==> config.mk <==
export PLATFORM = ihp-sg13g2
export DESIGN_NAME = instr_assemble_loader_flat
export DESIGN_NICKNAME = d
export VERILOG_FILES = /design/src/rtl/instr_assemble_loader_pkg.sv /design/src/rtl/instr_assemble_loader_if.sv /design/src/rtl/instr_assemble_loader_encode.sv /design/src/rtl/instr_assemble_loader.sv /design/src/flat_wrapper.sv
export SDC_FILE = /design/constraint.sdc
export NUM_CORES = 1
export LEC_CHECK = 0
export BUFFER_PORTS_ARGS = -buffer_cell sg13g2_buf_2
export CORE_AREA = 18 18 118 121
export CTS_BUF_LIST = sg13g2_buf_16
export DETAILED_ROUTE_END_ITERATION = 16
export DIE_AREA = 0 0 136 139
export GPL_TIMING_DRIVEN = 0
export PLACE_DENSITY = 0.86
export SYNTH_ARGS = -nofsm -noshare
export SYNTH_HDL_FRONTEND = slang
export SYNTH_SLANG_ARGS = --single-unit
==> constraint.sdc <==
create_clock -name clk -period 3.11 [get_ports clk]
set_input_delay 0 -clock clk [delete_from_list [all_inputs] [get_ports clk]]
set_output_delay 0 -clock clk [all_outputs]
set_load 0.01 [all_outputs]
==> src/rtl/instr_assemble_loader_pkg.sv <==
// instr_assemble_loader_pkg: LEGv8 format codes, loader states and opcode constants.
package instr_assemble_loader_pkg;
    typedef enum logic [2:0] {FMT_R, FMT_D, FMT_I, FMT_B, FMT_CB} fmt_t;
    typedef enum logic [1:0] {S_IDLE, S_LOAD, S_DONE} state_t;
    localparam logic [10:0] OPC_LDUR = 11'h7C2;
    localparam logic [10:0] OPC_STUR = 11'h7C0;
    localparam logic [10:0] OPC_ADD  = 11'h458;
    localparam logic [10:0] OPC_ADDI = 11'h488;
    localparam logic [10:0] OPC_B    = 11'h0A0;
    localparam logic [10:0] OPC_CBZ  = 11'h5A0;
    function automatic logic fmt_legal(logic [2:0] f);
        return f <= FMT_CB;
    endfunction
endpackage

==> src/rtl/instr_assemble_loader_if.sv <==
// instr_assemble_loader_if: field-bundle handshake, imem write port and loader status.
interface instr_assemble_loader_if #(parameter int ADDR_W = 6);
    logic              start;
    logic              in_valid;
    logic              in_ready;
    logic              in_last;
    logic [2:0]        fmt;
    logic [10:0]       opcode;
    logic [4:0]        rm_num;
    logic [4:0]        rn_num;
    logic [4:0]        rd_num;
    logic [5:0]        shamt;
    logic [8:0]        address;
    logic [11:0]       imm;
    logic [25:0]       br_addr;
    logic              imem_we;
    logic [ADDR_W-1:0] imem_addr;
    logic [31:0]       imem_wdata;
    logic [ADDR_W:0]   count;
    logic              busy;
    logic              done;
    logic              full;
    logic              err_fmt;
    modport master (
        output start, in_valid, in_last, fmt, opcode, rm_num, rn_num, rd_num, shamt, address, imm, br_addr,
        input  in_ready, imem_we, imem_addr, imem_wdata, count, busy, done, full, err_fmt
    );
    modport slave (
        input  start, in_valid, in_last, fmt, opcode, rm_num, rn_num, rd_num, shamt, address, imm, br_addr,
        output in_ready, imem_we, imem_addr, imem_wdata, count, busy, done, full, err_fmt
    );
endinterface

==> src/rtl/instr_assemble_loader_encode.sv <==
// instr_assemble_loader_encode: packs decoded fields into an R/D/I/B/CB machine word.
module instr_assemble_loader_encode
    import instr_assemble_loader_pkg::*;
(
    input  logic [2:0]  fmt_i,
    input  logic [10:0] opcode_i,
    input  logic [4:0]  rm_i,
    input  logic [4:0]  rn_i,
    input  logic [4:0]  rd_i,
    input  logic [5:0]  shamt_i,
    input  logic [8:0]  address_i,
    input  logic [11:0] imm_i,
    input  logic [25:0] br_addr_i,
    output logic [31:0] word_o,
    output logic        illegal_o
);
    always_comb begin
        illegal_o = !fmt_legal(fmt_i);
        word_o = fmt_i == FMT_R  ? {opcode_i, rm_i, shamt_i, rn_i, rd_i} :
                 fmt_i == FMT_D  ? {opcode_i, address_i, 2'b00, rn_i, rd_i} :
                 fmt_i == FMT_I  ? {opcode_i[10:1], imm_i, rn_i, rd_i} :
                 fmt_i == FMT_B  ? {opcode_i[10:5], br_addr_i} :
                 fmt_i == FMT_CB ? {opcode_i[10:3], br_addr_i[18:0], rd_i} : '0;
    end
endmodule

==> src/rtl/instr_assemble_loader.sv <==
// instr_assemble_loader: streams encoded LEGv8 words into instruction memory, one per cycle.
// Load FSM plus a registered write port; the write pointer is BASE_ADDR + count, wrapping.
module instr_assemble_loader
    import instr_assemble_loader_pkg::*;
#(
    parameter int ADDR_W    = 6,
    parameter int BASE_ADDR = 0
) (
    input logic                   clk,
    input logic                   reset,
    instr_assemble_loader_if.slave bus
);
    state_t            state_q, state_d;
    logic [ADDR_W:0]   count_q, count_d;
    logic [ADDR_W-1:0] addr_q, addr_d;
    logic [31:0]       wdata_q, wdata_d, word;
    logic              full_q, full_d, err_q, err_d, we_q, we_d;
    logic              illegal, xfer, go;

    instr_assemble_loader_encode u_encode (
        .fmt_i(bus.fmt), .opcode_i(bus.opcode), .rm_i(bus.rm_num), .rn_i(bus.rn_num),
        .rd_i(bus.rd_num), .shamt_i(bus.shamt), .address_i(bus.address), .imm_i(bus.imm),
        .br_addr_i(bus.br_addr), .word_o(word), .illegal_o(illegal)
    );

    assign go   = bus.start && state_q != S_LOAD;
    assign xfer = bus.in_valid && bus.in_ready;

    always_ff @(posedge clk or posedge reset) begin
        if (reset) state_q <= S_IDLE;
        else       state_q <= state_d;
    end

    always_comb begin
        state_d = go ? S_LOAD : (xfer && bus.in_last) ? S_DONE : state_q;
    end

    always_comb begin
        bus.in_ready = state_q == S_LOAD && !full_q;
        bus.busy     = state_q == S_LOAD || we_q;
        bus.done     = state_q == S_DONE && !we_q;
    end

    // Illegal bundles are consumed but only flag an error; they never occupy a slot.
    always_comb begin
        we_d    = xfer && !illegal;
        count_d = go ? '0 : count_q + (ADDR_W+1)'(we_d);
        full_d  = !go && (full_q || count_d[ADDR_W]);
        err_d   = !go && (err_q || (xfer && illegal));
        addr_d  = we_d ? ADDR_W'(BASE_ADDR) + count_q[ADDR_W-1:0] : addr_q;
        wdata_d = we_d ? word : wdata_q;
    end

    always_ff @(posedge clk or posedge reset) begin
        if (reset) begin
            count_q <= '0;
            addr_q  <= ADDR_W'(BASE_ADDR);
            wdata_q <= '0;
            full_q  <= 1'b0;
            err_q   <= 1'b0;
            we_q    <= 1'b0;
        end else begin
            count_q <= count_d;
            addr_q  <= addr_d;
            wdata_q <= wdata_d;
            full_q  <= full_d;
            err_q   <= err_d;
            we_q    <= we_d;
        end
    end

    assign bus.imem_we    = we_q;
    assign bus.imem_addr  = addr_q;
    assign bus.imem_wdata = wdata_q;
    assign bus.count      = count_q;
    assign bus.full       = full_q;
    assign bus.err_fmt    = err_q;
endmodule
==> src/flat_wrapper.sv <==
// flat-port wrapper written by rule: the top's interface ports become plain ports
module instr_assemble_loader_flat import instr_assemble_loader_pkg::*;
#(
    parameter int ADDR_W    = 6,
    parameter int BASE_ADDR = 0
)
  (clk, reset, bus_start, bus_in_valid, bus_in_last, bus_fmt, bus_opcode, bus_rm_num, bus_rn_num, bus_rd_num, bus_shamt, bus_address, bus_imm, bus_br_addr, bus_in_ready, bus_imem_we, bus_imem_addr, bus_imem_wdata, bus_count, bus_busy, bus_done, bus_full, bus_err_fmt);
  instr_assemble_loader_if #(.ADDR_W(ADDR_W)) bus_i ();
  input logic clk;
  input logic reset;
  input wire logic [$bits(bus_i.start)-1:0] bus_start;
  input wire logic [$bits(bus_i.in_valid)-1:0] bus_in_valid;
  input wire logic [$bits(bus_i.in_last)-1:0] bus_in_last;
  input wire logic [$bits(bus_i.fmt)-1:0] bus_fmt;
  input wire logic [$bits(bus_i.opcode)-1:0] bus_opcode;
  input wire logic [$bits(bus_i.rm_num)-1:0] bus_rm_num;
  input wire logic [$bits(bus_i.rn_num)-1:0] bus_rn_num;
  input wire logic [$bits(bus_i.rd_num)-1:0] bus_rd_num;
  input wire logic [$bits(bus_i.shamt)-1:0] bus_shamt;
  input wire logic [$bits(bus_i.address)-1:0] bus_address;
  input wire logic [$bits(bus_i.imm)-1:0] bus_imm;
  input wire logic [$bits(bus_i.br_addr)-1:0] bus_br_addr;
  output wire logic [$bits(bus_i.in_ready)-1:0] bus_in_ready;
  output wire logic [$bits(bus_i.imem_we)-1:0] bus_imem_we;
  output wire logic [$bits(bus_i.imem_addr)-1:0] bus_imem_addr;
  output wire logic [$bits(bus_i.imem_wdata)-1:0] bus_imem_wdata;
  output wire logic [$bits(bus_i.count)-1:0] bus_count;
  output wire logic [$bits(bus_i.busy)-1:0] bus_busy;
  output wire logic [$bits(bus_i.done)-1:0] bus_done;
  output wire logic [$bits(bus_i.full)-1:0] bus_full;
  output wire logic [$bits(bus_i.err_fmt)-1:0] bus_err_fmt;
  assign bus_i.start = bus_start;
  assign bus_i.in_valid = bus_in_valid;
  assign bus_i.in_last = bus_in_last;
  assign bus_i.fmt = bus_fmt;
  assign bus_i.opcode = bus_opcode;
  assign bus_i.rm_num = bus_rm_num;
  assign bus_i.rn_num = bus_rn_num;
  assign bus_i.rd_num = bus_rd_num;
  assign bus_i.shamt = bus_shamt;
  assign bus_i.address = bus_address;
  assign bus_i.imm = bus_imm;
  assign bus_i.br_addr = bus_br_addr;
  assign bus_in_ready = bus_i.in_ready;
  assign bus_imem_we = bus_i.imem_we;
  assign bus_imem_addr = bus_i.imem_addr;
  assign bus_imem_wdata = bus_i.imem_wdata;
  assign bus_count = bus_i.count;
  assign bus_busy = bus_i.busy;
  assign bus_done = bus_i.done;
  assign bus_full = bus_i.full;
  assign bus_err_fmt = bus_i.err_fmt;
  instr_assemble_loader #(.ADDR_W(ADDR_W), .BASE_ADDR(BASE_ADDR)) u_core (.clk(clk), .reset(reset), .bus(bus_i));
endmodule
==> reports/qor.yml, run 1 <==
regArea_sq_um: 2450
clock_latency_ps: 160
fillerInstances: 498
drv_fanout: 0
die-area_sq_um: 18900
antenna_found_initial: 0
postLayoutCoreUtil_pct: 69.3
required_ps: 3150
ys_seq_area_share_pct: 47.8
synth_top_area_share_pct: 47.8
grt_max_degree: 9
avgRoutedWirePerCell_um: 30.0
synth-seq-cells: 50
antenna_cells: 0
antenna_left: 0
crit_path_start_kind: "register"
synth_nets: 374
cts.repair.resized: 0
criticalPathCategory: "reg2reg"
drv_slew: 0
multiInputGateArea_sq_um: 2360
area.growth.synth_to_final_pct: 37.1
ctsLongestPathBuffers: 2
synth_mux_area_share_pct: 12.8
drt_first_pass_iters: 4
grt_pass1_wl_um: 21200
min_path_type: "in2reg"
yosysTopAreaCell: "dfrbpq_1"
start_util_pct: 50.5
cap_violations: 0
clkPwrFrac_pct: 23.9
ys_types: 29
setup_violations: 0
post-cts-setup-buffers: 0
finClkSkew_ps: 2.26
syn_avg_cell_area_sq_um: 17.9
arrival_ps: 1460
cts_buffers: 9
hpwlAfterDp_um: 11700
tightest_slew_ps: 355
timing.fmax_mhz: 703
vdd.ir_drop.worst_v: 0.00761
layout-drive-gt1-share_pct: 34.0
globalRouteTotalUtil_pct: 10.3
status: "finished, final reports clean"
yosys.area_share.xor_xnor_pct: 1.13
synth_simple_gate_area_share_pct: 14.4
syn-cell-area_sq_um: 5120
first_global_vias: 2939
power_frac_comb_pct: 25.7
core_sq_um: 10100
fp-row-count: 27
intPower_uw: 1980
endpoint_kind: "register"
synth_area_leaders: "dfrbpq_1, mux2_1, a22oi_1, nand3b_1, o21ai_1"
vias: 2812
seq_power_share_pct: 50.3
drt-total-wl_um: 14000
leakage_uw: 0.245
io_pins: 138
nWellTaps: 0
avgViaCountPerCell: 6.01
fin_crit_ps: 1420
syn_inst: 287
clockRootBuffer: "buf_16"
clk_pin_slew_worst_paths_ps: 20
gp_congestion: 0.614
finalNetCount: 551
hold_violations: 0
fin_crit_sh_pct: 45.8
setup_tns_ps: 0
p_per_area_nw_per_um2: 367
die_h_um: 139
cts_tree: "built"
synth_ff_type: "dfrbpq_1"
synth_comb_area_leader: "compound AO/OA/AOI/OAI gates"
p_sw_share_pct: 23.1
first_iter_violations: 207
drc: 0
cts_max_level: 3
switchingPower_uw: 596
rsz0062_at_grt: "false"
io_buffers: 136
synth-compound-area-share_pct: 17.8
cts_num_sinks: 50
slew_headroom_pct: 85.8
die_x_um: 136
cp_max_fo: 8
yosysWarnings: 1
grt_overflow: 0
-- critical path: stages (launching register included) --
cell and delay (ps):
dfrbpq_1 190, nor2b_1 290, nand3_1 130, buf_4 140, inv_4 60, buf_8 80
buf_1 190, mux2_1 210
-- flip-flops by register name, summed over array words and instances, names as in the netlist --
name,count
u_core.bus.imem_wdata,32
u_core.bus.count,7
u_core.bus.imem_addr,6
u_core.state_q,2
u_core.bus.err_fmt,1
u_core.bus.full,1
u_core.bus.imem_we,1
-- kinds of logic after synthesis --
kind of cell / Yosys count
compound gates: 85
simple gates: 73
buf+inv: 39
flops: 50
xor+xnor: 4
mux: 36
-- power groups by stage --
stage / Clock, uW / Sequential (uW) / Combinational, uW
after global routing: 648 / 1320 / 727
after global placement: 0 / 1300 / 637
after floorplan: 0 / 1340 / 299
after CTS: 625 / 1300 / 674
final: 617 / 1300 / 664
after detailed placement: 0 / 1310 / 670
-- layout make-up --
class	instances	share of cell area, %
Sequential cell	50	34.9
Multi-Input combinational cell	198	33.6
Timing Repair Buffer	166	20.8
Clock buffer	9	5.81
Buffer	22	3.10
Inverter	17	1.39
Clock inverter	6	0.465
-- layer usage --
metal | global-route usage [%] | wire, um
Metal2 | 25.1 | 6780
Metal3 | 16.5 | 6540
Metal4 | 0.435 | 712
Metal5 | 0 | 0
-- cells in the mapped netlist, types with 2 or more instances --
cell type and instances:
dfrbpq_1 50, mux2_1 36, a22oi_1 31, o21ai_1 25, nand3b_1 20, a21o_1 17
inv_1 16, buf_1 10, nand2_1 9, a21oi_1 8, nor2_1 8, buf_2 7
nand2b_1 7, or2_1 7, nor2b_1 6, and2_1 5, a221oi_1 4, buf_4 4
nand4_1 4, xor2_1 3, nor3_1 2
-- metrics by stage --
stage	worst slack, ps	instances	power (uW)	area [sq um]	hold WS [ps]
2_1_floorplan	2030	287	1640	5120	84.3
5_1_grt	1580	468	2700	7030	18.0
3_5_place_dp	1700	452	1980	6570	164
6_report	1690	468	2580	7030	33.3
3_3_place_gp	1650	423	1940	6360	155
4_1_cts	1700	468	2600	7030	20.7
-- timing repair --
action,in CTS,in global routing
endpoints found under the setup margin,0,0
hold endpoints to repair,1,0
hold buffers,1,0
-- path summary, 6_finish.rpt --
kind                                                           start                                    end  slack (ps)  cells past startpoint
worst min register to register  u_core.bus.imem_wdata[2]$_DFFE_PP0P_   u_core.bus.imem_wdata[2]$_DFFE_PP0P_         280                      2
worst max register to register         u_core.state_q[0]$_DFFE_PP0P_  u_core.bus.imem_wdata[19]$_DFFE_PP0P_        1690                      7
max in group asynchronous                                      reset    u_core.bus.imem_addr[5]$_DFFE_PP0P_        2150                      6
min in group asynchronous                                      reset    u_core.bus.imem_addr[4]$_DFFE_PP0P_         370                      4
worst min-delay path                                     bus_in_last          u_core.state_q[1]$_DFFE_PP0P_          30                      3
worst max-delay path                   u_core.state_q[0]$_DFFE_PP0P_  u_core.bus.imem_wdata[19]$_DFFE_PP0P_        1690                      7
-- cells in the final DEF (no fill, tap or decap), types with 2 or more instances in the layout --
cell | Yosys | final
nor3_1 | 2 | 2
a21oi_1 | 8 | 8
inv_1 | 16 | 22
buf_2 | 7 | 143
buf_4 | 4 | 4
a21o_1 | 17 | 17
nand2b_1 | 7 | 7
xor2_1 | 3 | 3
dfrbpq_1 | 50 | 50
or2_1 | 7 | 7
nand2_1 | 9 | 9
mux2_1 | 36 | 36
a221oi_1 | 4 | 4
nor2_1 | 8 | 8
nand3b_1 | 20 | 20
nor2b_1 | 6 | 6
o21ai_1 | 25 | 25
buf_16 | 0 | 9
a22oi_1 | 31 | 31
buf_1 | 10 | 39
nand4_1 | 4 | 4
and2_1 | 5 | 5
Power figures use the tool's default switching activity.
==> run 2, diff against run 1 <==
- CORE_AREA: 18 18 118 121 -> 18 18 127 130
- DIE_AREA: 0 0 136 139 -> 0 0 145 148
- PLACE_DENSITY: 0.86 -> 0.77
- clock period: 3.11 -> 1.2 ns (I/O delays scaled with it)
==> reports/qor.yml, run 2 (same netlist as run 1, synthesis figures left out) <==
power_frac_comb_pct: 26.1  # +0.4 points
first_iter_violations: 152  # -27%
p_sw_share_pct: 23.1  # -0.029 points
layout_commonest_cell: "buf_2"
area.growth.synth_to_final_pct: 38.0
crit_chain: "nor2b_2 > nand3_1 > buf_4 > buf_4 > buf_2 > a221oi_1 > a22oi_1"
slowest_delay_ps: 190  # -100 ps
io_buffers: 136  # unchanged
first_global_vias: 2963  # +0.82%
setup_violations: 0  # unchanged
slew_headroom_pct: 84.2  # -1.6 points
antenna_found_initial: 0  # unchanged
design_area_sq_um: 7070  # +0.62%
required_ps: 1230  # -1920 ps
layout_common_cells: "buf_2, dfrbpq_1, mux2_1"
avgRoutedWirePerCell_um: 30.0  # about the same
p_per_area_nw_per_um2: 951  # +160%
seq_power_share_pct: 50.0  # -0.3 points
finalNetCount: 553  # +0.36%
crit_path_top_delay_cell: "dfrbpq_1"
gp_congestion: 0.593  # -3.3%
cts_num_sinks: 50  # unchanged
fin_crit_ps: 1110  # -313 ps
start_util_pct: 43.1  # -7.4 points
layoutNonFillerInstCount: 470  # +0.43%
core_sq_um: 11900  # +17%
fin_crit_sh_pct: 92.6  # +47 points
antenna_left: 0  # unchanged
cts_max_level: 3  # unchanged
grt_pass1_wl_um: 20900  # -1.4%
crit_path_start_kind: "register"
min_path_type: "in2reg"
criticalPathCategory: "reg2reg"
die-area_sq_um: 21500  # +14%
hold_violations: 0  # unchanged
postLayoutCoreUtil_pct: 59.4  # -9.8 points
clkPwrFrac_pct: 23.9  # about the same
cts_tree: "built"
finClkSkew_ps: 3.90  # +1.64 ps
avgViaCountPerCell: 5.91  # -1.6%
setup_tns_ps: 0  # unchanged
timing.fmax_mhz: 900  # +28%
arrival_ps: 1140  # -320 ps
dp.cells: 451  # -0.22%
cp_common_cell: "buf_4"
globalRouteTotalUtil_pct: 8.86  # -1.5 points
placed_area_sq_um: 6560  # -0.11%
grt_max_degree: 9  # unchanged
fp-row-count: 29  # +7.4%
largest_register_ffs: 32  # unchanged
hpwlAfterDp_um: 11800  # +0.11%
die_h_um: 148  # +6.5%
antenna_cells: 0  # unchanged
layout-drive-gt1-share_pct: 36.2  # +2.2 points
drv_slew: 0  # unchanged
vias: 2780  # -1.1%
die_x_um: 145  # +6.6%
drt-total-wl_um: 14100  # +0.51%
intPower_uw: 5170  # +160%
endpoint_kind: "register"
drc: 0  # unchanged
status: "finished, final reports clean"
clockRootBuffer: "buf_16"
cap_violations: 0  # unchanged
cp_max_fo: 8  # unchanged
drv_fanout: 0  # unchanged
multiInputGateArea_sq_um: 2370  # +0.31%
clock_latency_ps: 160  # about the same
switchingPower_uw: 1550  # +160%
leakage_uw: 0.350  # +43%
drt_first_pass_iters: 4  # unchanged
io_pins: 138  # unchanged
fillerInstances: 651  # +31%
nWellTaps: 0  # unchanged
clk_pin_slew_worst_paths_ps: 20  # about the same
ctsLongestPathBuffers: 2  # unchanged
rsz0062_at_grt: "false"
cts_buffers: 9  # unchanged
regArea_sq_um: 2450  # unchanged
vdd.ir_drop.worst_v: 0.00943  # +24%
tightest_slew_ps: 396  # +40.8 ps
grt_overflow: 0  # unchanged
## run 2: timing repair
action                                 in CTS  in global routing
setup buffers                               1                  2
hold buffers                                1                  0
pin swaps                                   0                  1
setup endpoints to repair                  30                 26
gates resized for setup                     4                  7
endpoints found under the hold margin       1                  0
## run 2: power by group through the flow
stage / Combinational, uW / Clock, uW / Sequential [uW]
2_1_floorplan: 775 / 0 / 3460
3_3_place_gp: 1660 / 0 / 3380
3_5_place_dp: 1740 / 0 / 3380
4_1_cts: 1780 / 1620 / 3370
5_1_grt: 1930 / 1680 / 3410
6_report: 1750 / 1610 / 3360
## run 2: per-layer routing
layer   vias up  part of all wire, %  wire length [um]  GRT usage, %
Metal2     1270                   50              7100          22.3
Metal4        0                  2.9               404             0
Metal5        -                    0                 0             0
Metal3       66                   47              6600          14.3
Metal1     1444                    -                 -             -
## run 2: final timing paths
kind	cells after the start	endpoint	slack, ps	startpoint
min in group asynchronous	3	u_core.bus.imem_wdata[30]$_DFFE_PP0P_	210	reset
worst max register to register	7	u_core.bus.imem_wdata[14]$_DFFE_PP0P_	90	u_core.state_q[0]$_DFFE_PP0P_
max in group asynchronous	5	u_core.bus.imem_wdata[12]$_DFFE_PP0P_	520	reset
worst max-delay path	7	u_core.bus.imem_wdata[14]$_DFFE_PP0P_	90	u_core.state_q[0]$_DFFE_PP0P_
worst min-delay path	2	u_core.bus.imem_wdata[31]$_DFFE_PP0P_	40	bus_opcode[10]
worst min register to register	2	u_core.bus.imem_wdata[25]$_DFFE_PP0P_	290	u_core.bus.imem_wdata[25]$_DFFE_PP0P_
## run 2: area by class of cell
cell class | count | area share (%)
clock buffers | 9 | 5.78
multi-input cells | 198 | 33.5
flip-flops and latches | 50 | 34.7
inverters | 17 | 1.39
repair buffers | 168 | 21.2
plain buffers | 22 | 3.08
clock inverters | 6 | 0.462
## run 2: worst max-delay path, delay by kind of cell (launching register included)
kind            cells  cell delay (ps)
simple gates        2              220
buf+inv             3              340
compound gates      2              220
flops               1              190
## run 2: per-stage QoR
stage,power [uW],hold slack [ps],setup WS [ps]
2_1_floorplan,4240,84.3,118
3_3_place_gp,5030,154,-266
3_5_place_dp,5130,161,-223
4_1_cts,6780,27.0,7.02
5_1_grt,7030,32.0,3.26
6_report,6720,36.7,89.3
